<file path="config.mk">
export PLATFORM = asap7
export DESIGN_NAME = hazard_controller
export DESIGN_NICKNAME = d
export VERILOG_FILES = /design/src/rtl/pipeline_pkg.sv /design/src/rtl/forward_unit.sv /design/src/rtl/hazard_controller.sv
export SDC_FILE = /design/constraint.sdc
export NUM_CORES = 1
export LEC_CHECK = 0
export ABC_AREA = 0
export BUFFER_PORTS_ARGS = -buffer_cell BUFx4_ASAP7_75t_R
export CAP_MARGIN = 20
export CORE_MARGIN = 2
export CORE_UTILIZATION = 57
export CORNER = TC
export DETAILED_ROUTE_END_ITERATION = 7
export HOLD_SLACK_MARGIN = 6.0
export PLACE_DENSITY = 0.87
export SLEW_MARGIN = 15
export SYNTH_ARGS = -nofsm -noshare
export SYNTH_HDL_FRONTEND = slang
export SYNTH_SLANG_ARGS = --single-unit
</file>
<file path="constraint.sdc">
# times in ps, capacitances in fF
create_clock -name clk -period 826 [get_ports clk]
set_input_delay 82.6 -clock clk [delete_from_list [all_inputs] [get_ports clk]]
set_output_delay 82.6 -clock clk [all_outputs]
set_load 3 [all_outputs]
</file>
<file path="src/rtl/pipeline_pkg.sv">
// Shared pipeline types and encodings.
// Forward selects, result-source codes and hazard FSM states.
package pipeline_pkg;

  localparam logic [1:0] FWD_RF  = 2'b00;
  localparam logic [1:0] FWD_WB  = 2'b01;
  localparam logic [1:0] FWD_MEM = 2'b10;

  localparam logic [1:0] RESULT_LOAD = 2'b01;

  typedef enum logic {
    RUN,
    MEM_WAIT
  } hazard_state_t;

endpackage

</file>
<file path="src/rtl/forward_unit.sv">
// ALU operand forward select for one Execute source register.
// In: rs_e, rd_m/rd_w, reg_write_m/w. Out: fwd (00 RF, 01 WB, 10 MEM).
module forward_unit
  import pipeline_pkg::*;
(
  input  logic [4:0] rs_e,
  input  logic [4:0] rd_m,
  input  logic [4:0] rd_w,
  input  logic       reg_write_m,
  input  logic       reg_write_w,
  output logic [1:0] fwd
);

  logic hit_m;
  logic hit_w;

  assign hit_m = (rs_e != 5'd0) &&
                 (rs_e == rd_m) &&
                 reg_write_m;
  assign hit_w = (rs_e != 5'd0) &&
                 (rs_e == rd_w) &&
                 reg_write_w;

  // Memory holds the younger value, so it wins.
  always_comb begin
    fwd = FWD_RF;
    priority case (1'b1)
      hit_m:   fwd = FWD_MEM;
      hit_w:   fwd = FWD_WB;
      default: fwd = FWD_RF;
    endcase
  end

endmodule

</file>
<file path="src/rtl/hazard_controller.sv">
// Pipeline hazard controller: forwarding, load-use stall, branch flush,
// memory-wait freeze with timeout, saturating stall/flush counters.
module hazard_controller
  import pipeline_pkg::*;
#(
  parameter int CNT_W    = 16,
  parameter int WAIT_MAX = 64
) (
  input  logic             clk,
  input  logic             rst_n,
  input  logic [4:0]       rs1_d,
  input  logic [4:0]       rs2_d,
  input  logic [4:0]       rs1_e,
  input  logic [4:0]       rs2_e,
  input  logic [4:0]       rd_e,
  input  logic [4:0]       rd_m,
  input  logic [4:0]       rd_w,
  input  logic             reg_write_m,
  input  logic             reg_write_w,
  input  logic [1:0]       result_src_e,
  input  logic             pc_src_e,
  input  logic             mem_req_m,
  input  logic             mem_ready,
  output logic [1:0]       forward_a_e,
  output logic [1:0]       forward_b_e,
  output logic             stall_f,
  output logic             stall_d,
  output logic             stall_e,
  output logic             stall_m,
  output logic             flush_d,
  output logic             flush_e,
  output logic             flush_w,
  output logic             err_timeout,
  output logic [CNT_W-1:0] stall_cycles,
  output logic [CNT_W-1:0] flush_count
);

  localparam int WC_W = $clog2(WAIT_MAX + 1);
  localparam logic [WC_W-1:0] WAIT_LIM =
    WC_W'(WAIT_MAX);

  hazard_state_t   state_q, state_d;
  logic [WC_W-1:0] wait_cnt_q, wait_cnt_d;
  logic            err_q, err_d;
  logic [CNT_W-1:0] stall_cnt_q, stall_cnt_d;
  logic [CNT_W-1:0] flush_cnt_q, flush_cnt_d;

  logic [1:0] fwd_a;
  logic [1:0] fwd_b;
  logic       lw_stall;
  logic       mem_wait;
  logic       frozen;

  forward_unit u_fwd_a (
    .rs_e        (rs1_e),
    .rd_m        (rd_m),
    .rd_w        (rd_w),
    .reg_write_m (reg_write_m),
    .reg_write_w (reg_write_w),
    .fwd         (fwd_a)
  );

  forward_unit u_fwd_b (
    .rs_e        (rs2_e),
    .rd_m        (rd_m),
    .rd_w        (rd_w),
    .reg_write_m (reg_write_m),
    .reg_write_w (reg_write_w),
    .fwd         (fwd_b)
  );

  assign lw_stall = (result_src_e == RESULT_LOAD) &&
                    (rd_e != 5'd0) &&
                    ((rd_e == rs1_d) ||
                     (rd_e == rs2_d));
  assign mem_wait = mem_req_m && !mem_ready;

  // Once waiting, only mem_ready releases the freeze.
  assign frozen = (state_q == MEM_WAIT) ?
                  !mem_ready : mem_wait;

  always_comb begin
    forward_a_e = fwd_a;
    forward_b_e = fwd_b;
    stall_f     = frozen || lw_stall;
    stall_d     = frozen || lw_stall;
    stall_e     = frozen;
    stall_m     = frozen;
    flush_w     = frozen;
    flush_d     = !frozen && pc_src_e;
    flush_e     = !frozen &&
                  (pc_src_e || lw_stall);
    // Hold the pipe empty while reset is asserted.
    if (!rst_n) begin
      forward_a_e = FWD_RF;
      forward_b_e = FWD_RF;
      stall_f     = 1'b0;
      stall_d     = 1'b0;
      stall_e     = 1'b0;
      stall_m     = 1'b0;
      flush_w     = 1'b0;
      flush_d     = 1'b1;
      flush_e     = 1'b1;
    end
  end

  always_comb begin
    state_d    = state_q;
    wait_cnt_d = wait_cnt_q;
    unique case (state_q)
      RUN: begin
        wait_cnt_d = '0;
        if (frozen) begin
          state_d    = MEM_WAIT;
          wait_cnt_d = WC_W'(1);
        end
      end
      MEM_WAIT: begin
        if (!frozen) begin
          state_d    = RUN;
          wait_cnt_d = '0;
        end else if (wait_cnt_q < WAIT_LIM) begin
          wait_cnt_d = wait_cnt_q + WC_W'(1);
        end
      end
      default: begin
        state_d    = RUN;
        wait_cnt_d = '0;
      end
    endcase
  end

  assign err_d = err_q ||
                 (frozen && (wait_cnt_d >= WAIT_LIM));

  always_comb begin
    stall_cnt_d = stall_cnt_q;
    flush_cnt_d = flush_cnt_q;
    if (stall_f && (stall_cnt_q != '1))
      stall_cnt_d = stall_cnt_q + 1'b1;
    if (pc_src_e && !frozen &&
        (flush_cnt_q != '1))
      flush_cnt_d = flush_cnt_q + 1'b1;
  end

  always_ff @(posedge clk or negedge rst_n) begin
    if (!rst_n) begin
      state_q     <= RUN;
      wait_cnt_q  <= '0;
      err_q       <= 1'b0;
      stall_cnt_q <= '0;
      flush_cnt_q <= '0;
    end else begin
      state_q     <= state_d;
      wait_cnt_q  <= wait_cnt_d;
      err_q       <= err_d;
      stall_cnt_q <= stall_cnt_d;
      flush_cnt_q <= flush_cnt_d;
    end
  end

  assign err_timeout  = err_q;
  assign stall_cycles = stall_cnt_q;
  assign flush_count  = flush_cnt_q;

endmodule

</file>
Word-level counts from Yosys, hierarchy flattened
Cells that the tools add are included.

word-level totals
  input port bits = 44
  memories kept = 0
  register bits after elaboration = 41
  output and inout port bits = 44
  ROM bits = 0
  memory bits (writable) = 0
  latch bits = 0

operators by class
  divide/modulo/power cells = 0
  eq/ne operators = 9
  bitwise gates (word level) = 1
  $add $sub $neg = 3
  reduce and logical (&&, ||, !) cells = 25
  multiply operators = 0
  shift operators = 0
  mux-type cells = 16
  order comparisons = 2

operators by type and width
  kind                                                                   count
  16-bit by 1-bit adder with 16-bit output, second input constant        2
  16-bit != test, second input constant                                  2
  5-bit equality test                                                    6
  1-bit logical AND                                                      16
  5-bit nonzero test                                                     3
  7-bit 2-to-1 mux                                                       2
  7-bit case mux with 2 select lines                                     1
  1-bit 2-to-1 mux                                                       9
  2-bit 2-to-1 mux                                                       4
  7-bit by 1-bit adder with 7-bit output, second input constant          1
  7-bit greater-or-equal comparator, second input constant               1
  7-bit less-than comparator, second input constant                      1
  1-bit logical OR                                                       4
  2-bit by 1-bit equality test with 1-bit output, second input constant  1
  1-bit logical NOT                                                      2
  1-bit inverter                                                         1

Logic depth before layout (Yosys ltp)
Gate-level depths: netlist of the first run.

  depth in word-level cells = 8
  depth in mapped cells = 8

Modules after synthesis
A second synthesis of the first run with hierarchy kept.

unflattened totals
  cells, all modules = 266
  area total of the unflattened synthesis = 37.558 um^2

by module, submodules not included
  module             instances  area an instance (um^2)  cells an instance
  hazard_controller  1          32.543                   218
  forward_unit       2          2.508                    24

Worst setup path before layout of the first run
Ideal clock, no wire load.

  kind = input to output
  start = in rd_e[1]
  end = out stall_f
  stages = 7
  slack = 451.5 ps
  arrival time = 291.9 ps
  data required time = 743.4 ps
  cells stage by stage = XNOR2x2 AND5x1 OA21x2 OA21x2 BUFx2 BUFx2 BUFx2

on the way
  cells in the longest elaborated chain, start to end = 5

RTL lines
  what                                                   line                                              source
  from (decl)                                            hazard_controller.sv:15                           input logic [4:0] rd_e,
  5-bit equality test (tied with other cells)            hazard_controller.sv:74                           ((rd_e == rs1_d) ||
  1-bit logical OR or 1-bit logical AND (tied branches)  hazard_controller.sv:74, hazard_controller.sv:72
  1-bit logical AND (*)                                  hazard_controller.sv:73                           (rd_e != 5'd0) &&
  1-bit logical OR (*)                                   -
  1-bit 2-to-1 mux (*)                                   -
  to (decl)                                              hazard_controller.sv:26                           output logic stall_f,

Every way passes the cells marked *; elsewhere a longest branch is shown, timed or not.

Final worst setup path of the first run
  start = reg state_q
  end = out stall_f

on the way
  cells in the longest elaborated chain, start to end = 3

RTL lines
  what                    line                      source
  from (decl)             hazard_controller.sv:42   hazard_state_t state_q, state_d;
  from (signal assigned)  hazard_controller.sv:154  state_q <= state_d;
  1-bit 2-to-1 mux        hazard_controller.sv:79   assign frozen = (state_q == MEM_WAIT) ?
  named net frozen        hazard_controller.sv:52   logic frozen;
  1-bit logical OR        hazard_controller.sv:85   stall_f = frozen || lw_stall;
  1-bit 2-to-1 mux        hazard_controller.sv:94   if (!rst_n) begin

The timed path passes the listed nets, and every way through them passes these cells.

==> qor.yml, run 1 <==
run_status:
  outcome: "finished, final reports clean"
timing:
  fmax_mhz: 2540
  rsz0062_at_grt: "no"
  layout_min_cycle_time_ps: 393
  min_period_over_period_pct: 47.6
  skew_ps: 5.54
  drv_slew: 0
  fin_ws_ps: 433
  hold_viol_final: 0
  finalSetupTns_ps: 0
  slew_headroom_pct: 62.3
  tightestPinTransition_ps: 121
  setup_viol: 0
hold_path:
  hold_path_class: "input pin to asynchronous set/reset pin"
die:
  die_h_um: 12.1
  initial_core_util_pct: 59.2
  fp.dieW_um: 12.1
  rows: 29
  core_area_um2: 62.6
  pin_count: 88
  die_area_um2: 145
cells_and_area:
  fillers: 336
  multiInputGateArea_um2: 19.0
  diodes: 0
  fin_nets: 422
  final_common_cell: "BUFx4"
  ff_latch_area_um2: 15.5
  final_cell_mix: "BUFx4 (87), INVx1 (45), DFFASRHQNx1 (41), TIEHIx1 (41), XNOR2x2 (40)"
  fin_util_pct: 79.2
  fin_area_um2: 49.6
  syn2layout_area_growth_pct: 33.9
  final_layout_size_suffix_gt1_share_pct: 41.4
setup_path:
  max_stage_delay_ps: 80
  cp-start-kind: "flop"
  worstPathCellList: "AO21x1, INVx1, OA21x2, BUFx4"
  crit_arrival_ps: 311
  r2r_slack_ps: 438
  crit_slowest_cell: "DFFASRHQNx1"
  crit_buf_inv: 2
  timing.rr.end: "stall_cycles[5]$_DFFE_PN0P_"
  r2r_start: "stall_cycles[1]$_DFFE_PN0P_"
  worstSetupPathType: "flop to primary output"
  crit_path_max_fanout: 19
  required_ps: 743
  ff2ff_path_depth: 6
  cp_top_family: "compound AO/OA/AOI/OAI gates"
  end_kind: "primary output"
power:
  seq_power_share_pct: 41.0
  power.density_mw_per_mm2: 4830
  ir_drop_uv: 1100
  combPwrFrac_pct: 45.9
  power_uw: 240
  internal_power_uw: 148
  leakagePower_nw: 36.7
  clock_power_share_pct: 13.1
  switching_share_pct: 38.2
  p_sw_uw: 91.6
route:
  drtIter0Drc: 88
  drtAntennaViolNets: 0
  vias_per_cell: 6.17
  first_pass_iters: 3
  drcViolationCount: 0
  num_vias: 2695
  wl_per_cell_um: 1.76
  wl_um: 771
synthesis:
  synth_warnings: 1
  ys_seq_area_share_pct: 42.0
  netlist_area_um2: 37.0
  async_flop_share_pct: 100
  synthFlopType: "DFFASRHQNx1"
  synth.distinct_cells: 27
  syn_area_per_cell_um2: 0.148
  synth.ff_latch_count: 41
  synth_cells: 250
clock_tree:
  clock-sinks: 41
  cts_buffers: 5
  cts_max_level: 2
  cts_buffer_depth: 2
  clk_latency_ps: 55
  root_buffer: "BUFx2"
  cts_resized: 0
  cts_setup_buffers: 0
  cts_tree: "built"
  clk_pin_slew_ps: 40
  cts_hold_buf: 0
global_route:
  grt_start_max_net_pins: 49
  grt_first_pass_wirelength_mm: 1.26
  grt.total_usage_pct: 6.46
  grt_pass1_vias: 2592
  overflow: 0
placement:
  post-place-ws_ps: 445
  gp_congestion: 0.568
  place_hpwl_um: 653
  placed_area_um2: 48.9
  port_buffers: 87
run:
  max_cap_violations: 0
[cell families after synthesis]
family / synth area share, %
AND/OR/NAND/NOR: 21.3
XOR/XNOR: 22.5
buffers and inverters: 6.54
flip-flops: 42.0
AO/OA/AOI/OAI: 7.60
other: 0.118
[flip-flops by register name (all words and copies together), names as in the netlist]
name and count:
stall_cycles 16, err_timeout 1, state_q 1, wait_cnt_q 7, flush_count 16
[worst register-to-register path, stage delays in order (launching register included)]
cell and delay, ps:
DFFASRHQNx1 88, OR5x1 56, OR3x1 42, OR3x1 45, OR4x1 77, AND4x1 37, XNOR2x2 29
[how the worst max path moves through the flow]
stage               slack, ps  depth (start not counted)  endpoint               from
global placement          446                          6   stall_f            rd_e[1]
finish                    433                          4   stall_f  state_q$_DFF_PN0_
CTS                       436                          4   stall_f  state_q$_DFF_PN0_
detailed placement        445                          6   stall_f            rd_e[0]
global route              424                          4   stall_d  state_q$_DFF_PN0_
floorplan                 452                          7   stall_f            rd_e[1]
[final cells by class]
type,count,share of cell area (%)
tie cells,41,3.62
multi-input cells,157,38.3
clock inverters,2,0.323
flip-flops and latches,41,31.3
clock buffers,6,1.09
inverters,45,3.97
well taps,58,3.41
repair buffers,87,17.9
[stage by stage]
step	instances	hold WS, ps
2_1_floorplan	290	56.8
3_3_place_gp	429	60.3
3_5_place_dp	429	60.5
4_1_cts	437	37.9
5_1_grt	437	34.8
6_report	437	34.5
[per-layer routing]
layer	global-route usage, %	wire length [um]
M2	12.3	246
M3	12.5	369
M4	4.70	115
M5	2.22	39
M6	0	0
M7	0	0
[power by group through the flow]
stage                     logic [mW]  registers (mW)  clock network (mW)
after CTS                      0.111          0.0982              0.0315
after global routing           0.115          0.0999              0.0334
final                          0.110          0.0982              0.0314
after floorplan               0.0682          0.0970                   0
after global placement         0.110          0.0996                   0
after detailed placement       0.111           0.100                   0
[synth_stat cells, types with 5 or more instances]
cell | instances | area (um2)
DFFASRHQNx1 | 41 | 15.5
OR3x1 | 12 | 1.05
OR4x1 | 5 | 0.510
INVx1 | 45 | 1.97
AND4x1 | 12 | 1.22
NOR2x1 | 12 | 1.05
AND3x1 | 13 | 1.14
OAI21x1 | 8 | 0.933
XNOR2x1 | 10 | 1.75
XNOR2x2 | 40 | 6.42
OR5x1 | 8 | 0.933
OA21x2 | 5 | 0.510
AND2x2 | 9 | 0.787
BUFx2 | 5 | 0.365
No activity file was read; power rests on OpenSTA's default activity.
==> run 2, diff against run 1 <==
- CORE_UTILIZATION: 57 -> 53
- PLACE_DENSITY: 0.87 -> 0.82
- clock period: 826 -> 400 ps (I/O delays scaled with it)
==> qor.yml, run 2 (synthesis results as in run 1) <==
cells_and_area:
  final_common_cell: "BUFx4"  # unchanged
  final_layout_size_suffix_gt1_share_pct: 42.3  # was 41.4%
  diodes: 0  # unchanged
  syn2layout_area_growth_pct: 35.4  # was 33.9%
  fin_nets: 428  # was 422
  final_cell_mix: "BUFx4 (87), INVx1 (45), DFFASRHQNx1 (41), TIEHIx1 (41), XNOR2x2 (40)"  # unchanged
route:
  drcViolationCount: 0  # unchanged
  drtAntennaViolNets: 0  # unchanged
  wl_per_cell_um: 1.79  # was 1.76 um
  vias_per_cell: 6.11  # was 6.17
  first_pass_iters: 4  # was 3
  drtIter0Drc: 94  # was 88
  wl_um: 796  # was 771 um
  num_vias: 2720  # was 2695
clock_tree:
  clk_latency_ps: 54  # was 55 ps
  cts_resized: 0  # unchanged
  cts_buffer_depth: 2  # unchanged
  root_buffer: "BUFx2"  # unchanged
  clock-sinks: 41  # unchanged
  cts_tree: "built"  # unchanged
  cts_max_level: 2  # unchanged
  clk_pin_slew_ps: 39  # was 40 ps
  cts_buffers: 5  # unchanged
power:
  leakagePower_nw: 37.2  # was 36.7 nW
  ir_drop_uv: 2710  # was 1100 uV
  power.density_mw_per_mm2: 9960  # was 4830 mW/mm2
setup_path:
  worstSetupPathType: "flop to flop"  # was flop to primary output
  crit_top_cell: "OR3x1"
  crit_slowest_cell: "DFFASRHQNx1"  # unchanged
  worstPathCellList: "OR5x1, OR3x1, OR3x1, OR4x1, AND4x1, XNOR2x2"  # was AO21x1, INVx1, OA21x2, BUFx4
  cp-start-kind: "flop"  # unchanged
  end_kind: "flop"  # was primary output
  max_stage_delay_ps: 78  # was 80 ps
  crit_arrival_ps: 415  # was 311 ps
  r2r_start: "stall_cycles[0]$_DFFE_PN0P_"  # was stall_cycles[1]$_DFFE_PN0P_
  required_ps: 438  # was 743 ps
  cp-startpoint: "stall_cycles[0]$_DFFE_PN0P_"  # was state_q$_DFF_PN0_
  crit_path_max_fanout: 14  # was 19
timing:
  slew_headroom_pct: 70.5  # was 62.3%
  rsz0062_at_grt: "no"  # unchanged
  hold_ws_ps: 13.6  # was 34.5 ps
  hold_viol_final: 0  # unchanged
  finalSetupTns_ps: 0  # unchanged
  fmax_mhz: 2650
  drv_slew: 0  # unchanged
  tightestPinTransition_ps: 94.4  # was 121 ps
  min_period_over_period_pct: 94.2
  skew_ps: 5.58  # was 5.54 ps
  layout_min_cycle_time_ps: 377
  setup_viol: 0  # unchanged
die:
  pin_count: 88  # unchanged
  rows: 30  # was 29
  die_h_um: 12.4  # was 12.1 um
  core_area_um2: 66.9  # was 62.6 um2
  die_area_um2: 153  # was 145 um2
  fp.dieW_um: 12.4  # was 12.1 um
  initial_core_util_pct: 55.3  # was 59.2%
placement:
  place_hpwl_um: 678  # was 653 um
  port_buffers: 87  # unchanged
  gp_congestion: 0.536  # was 0.568
global_route:
  grt_pass1_vias: 2614  # was 2592
  overflow: 0  # unchanged
  grt_first_pass_wirelength_mm: 1.27  # was 1.26 mm
  grt.total_usage_pct: 6.35  # was 6.46%
  grt_start_max_net_pins: 29  # was 49
run_status:
  outcome: "finished, final reports clean"  # unchanged
run:
  max_cap_violations: 0  # unchanged
hold_path:
  min_from: "mem_ready"
  hold_path_class: "input pin to flop"  # was input pin to asynchronous set/reset pin
run 2: area by class of cell:
class	instances	area [um2]
multi-input combinational	157	19.0
inverter	45	1.97
sequential	41	15.5
fill	371	16.8
clock inverter	2	0.160
clock buffer	6	0.539
timing repair buffer	93	9.36
tie	41	1.79
tap	60	1.75
run 2: timing repair:
item | in CTS | in global routing
setup buffers | 0 | 0
hold buffers | 3 | 0
endpoints found under the hold margin | 14 | 0
setup endpoints to repair | 0 | 0
run 2: through the flow:
step	setup slack [ps]	utilization [%]	cells	instance area (um2)	power, mW
floorplan	48.1	-	290	38.8	0.341
global placement	38.2	73.5	434	49.2	0.438
detailed placement	32.7	73.5	434	49.2	0.442
CTS	25.7	74.9	445	50.1	0.503
global route	18.0	74.9	445	50.1	0.518
finish	23.0	74.9	445	50.1	0.499
run 2: path summary, 6_finish.rpt:
kind	end	slack [ps]	cells after the start
setup / recovery	stall_cycles[5]$_DFFE_PN0P_	23	6
hold / removal	wait_cnt_q[6]$_DFF_PN0_	14	3
setup reg to reg	stall_cycles[5]$_DFFE_PN0P_	23	6
hold reg to reg	flush_count[15]$_DFFE_PN0P_	57	1
max in group asynchronous	stall_cycles[8]$_DFFE_PN0P_	333	3
min in group asynchronous	stall_cycles[6]$_DFFE_PN0P_	31	3
run 2: worst max-delay path: cells and delay by family (launching register included):
kind | cells | cell delay [ps]
xor+xnor | 1 | 28
flops | 1 | 78
simple gates | 5 | 253
run 2: per-layer routing:
metal | global-route usage (%) | routed length (um) | vias up
M1 | - | - | 1035
M2 | 11.9 | 250 | 1447
M3 | 13.0 | 384 | 180
M4 | 3.76 | 104 | 58
M5 | 2.45 | 56 | 0
M6 | 0 | 0 | 0
M7 | 0 | 0 | -
run 2: power by group:
| part | leakage (nW) | internal (mW) | switching [mW] |
|---|---|---|---|
| logic | 29.2 | 0.129 | 0.108 |
| registers | 7.29 | 0.157 | 0.0418 |
| clock network | 0.759 | 0.0234 | 0.0403 |
| total | 37.2 | 0.310 | 0.190 |
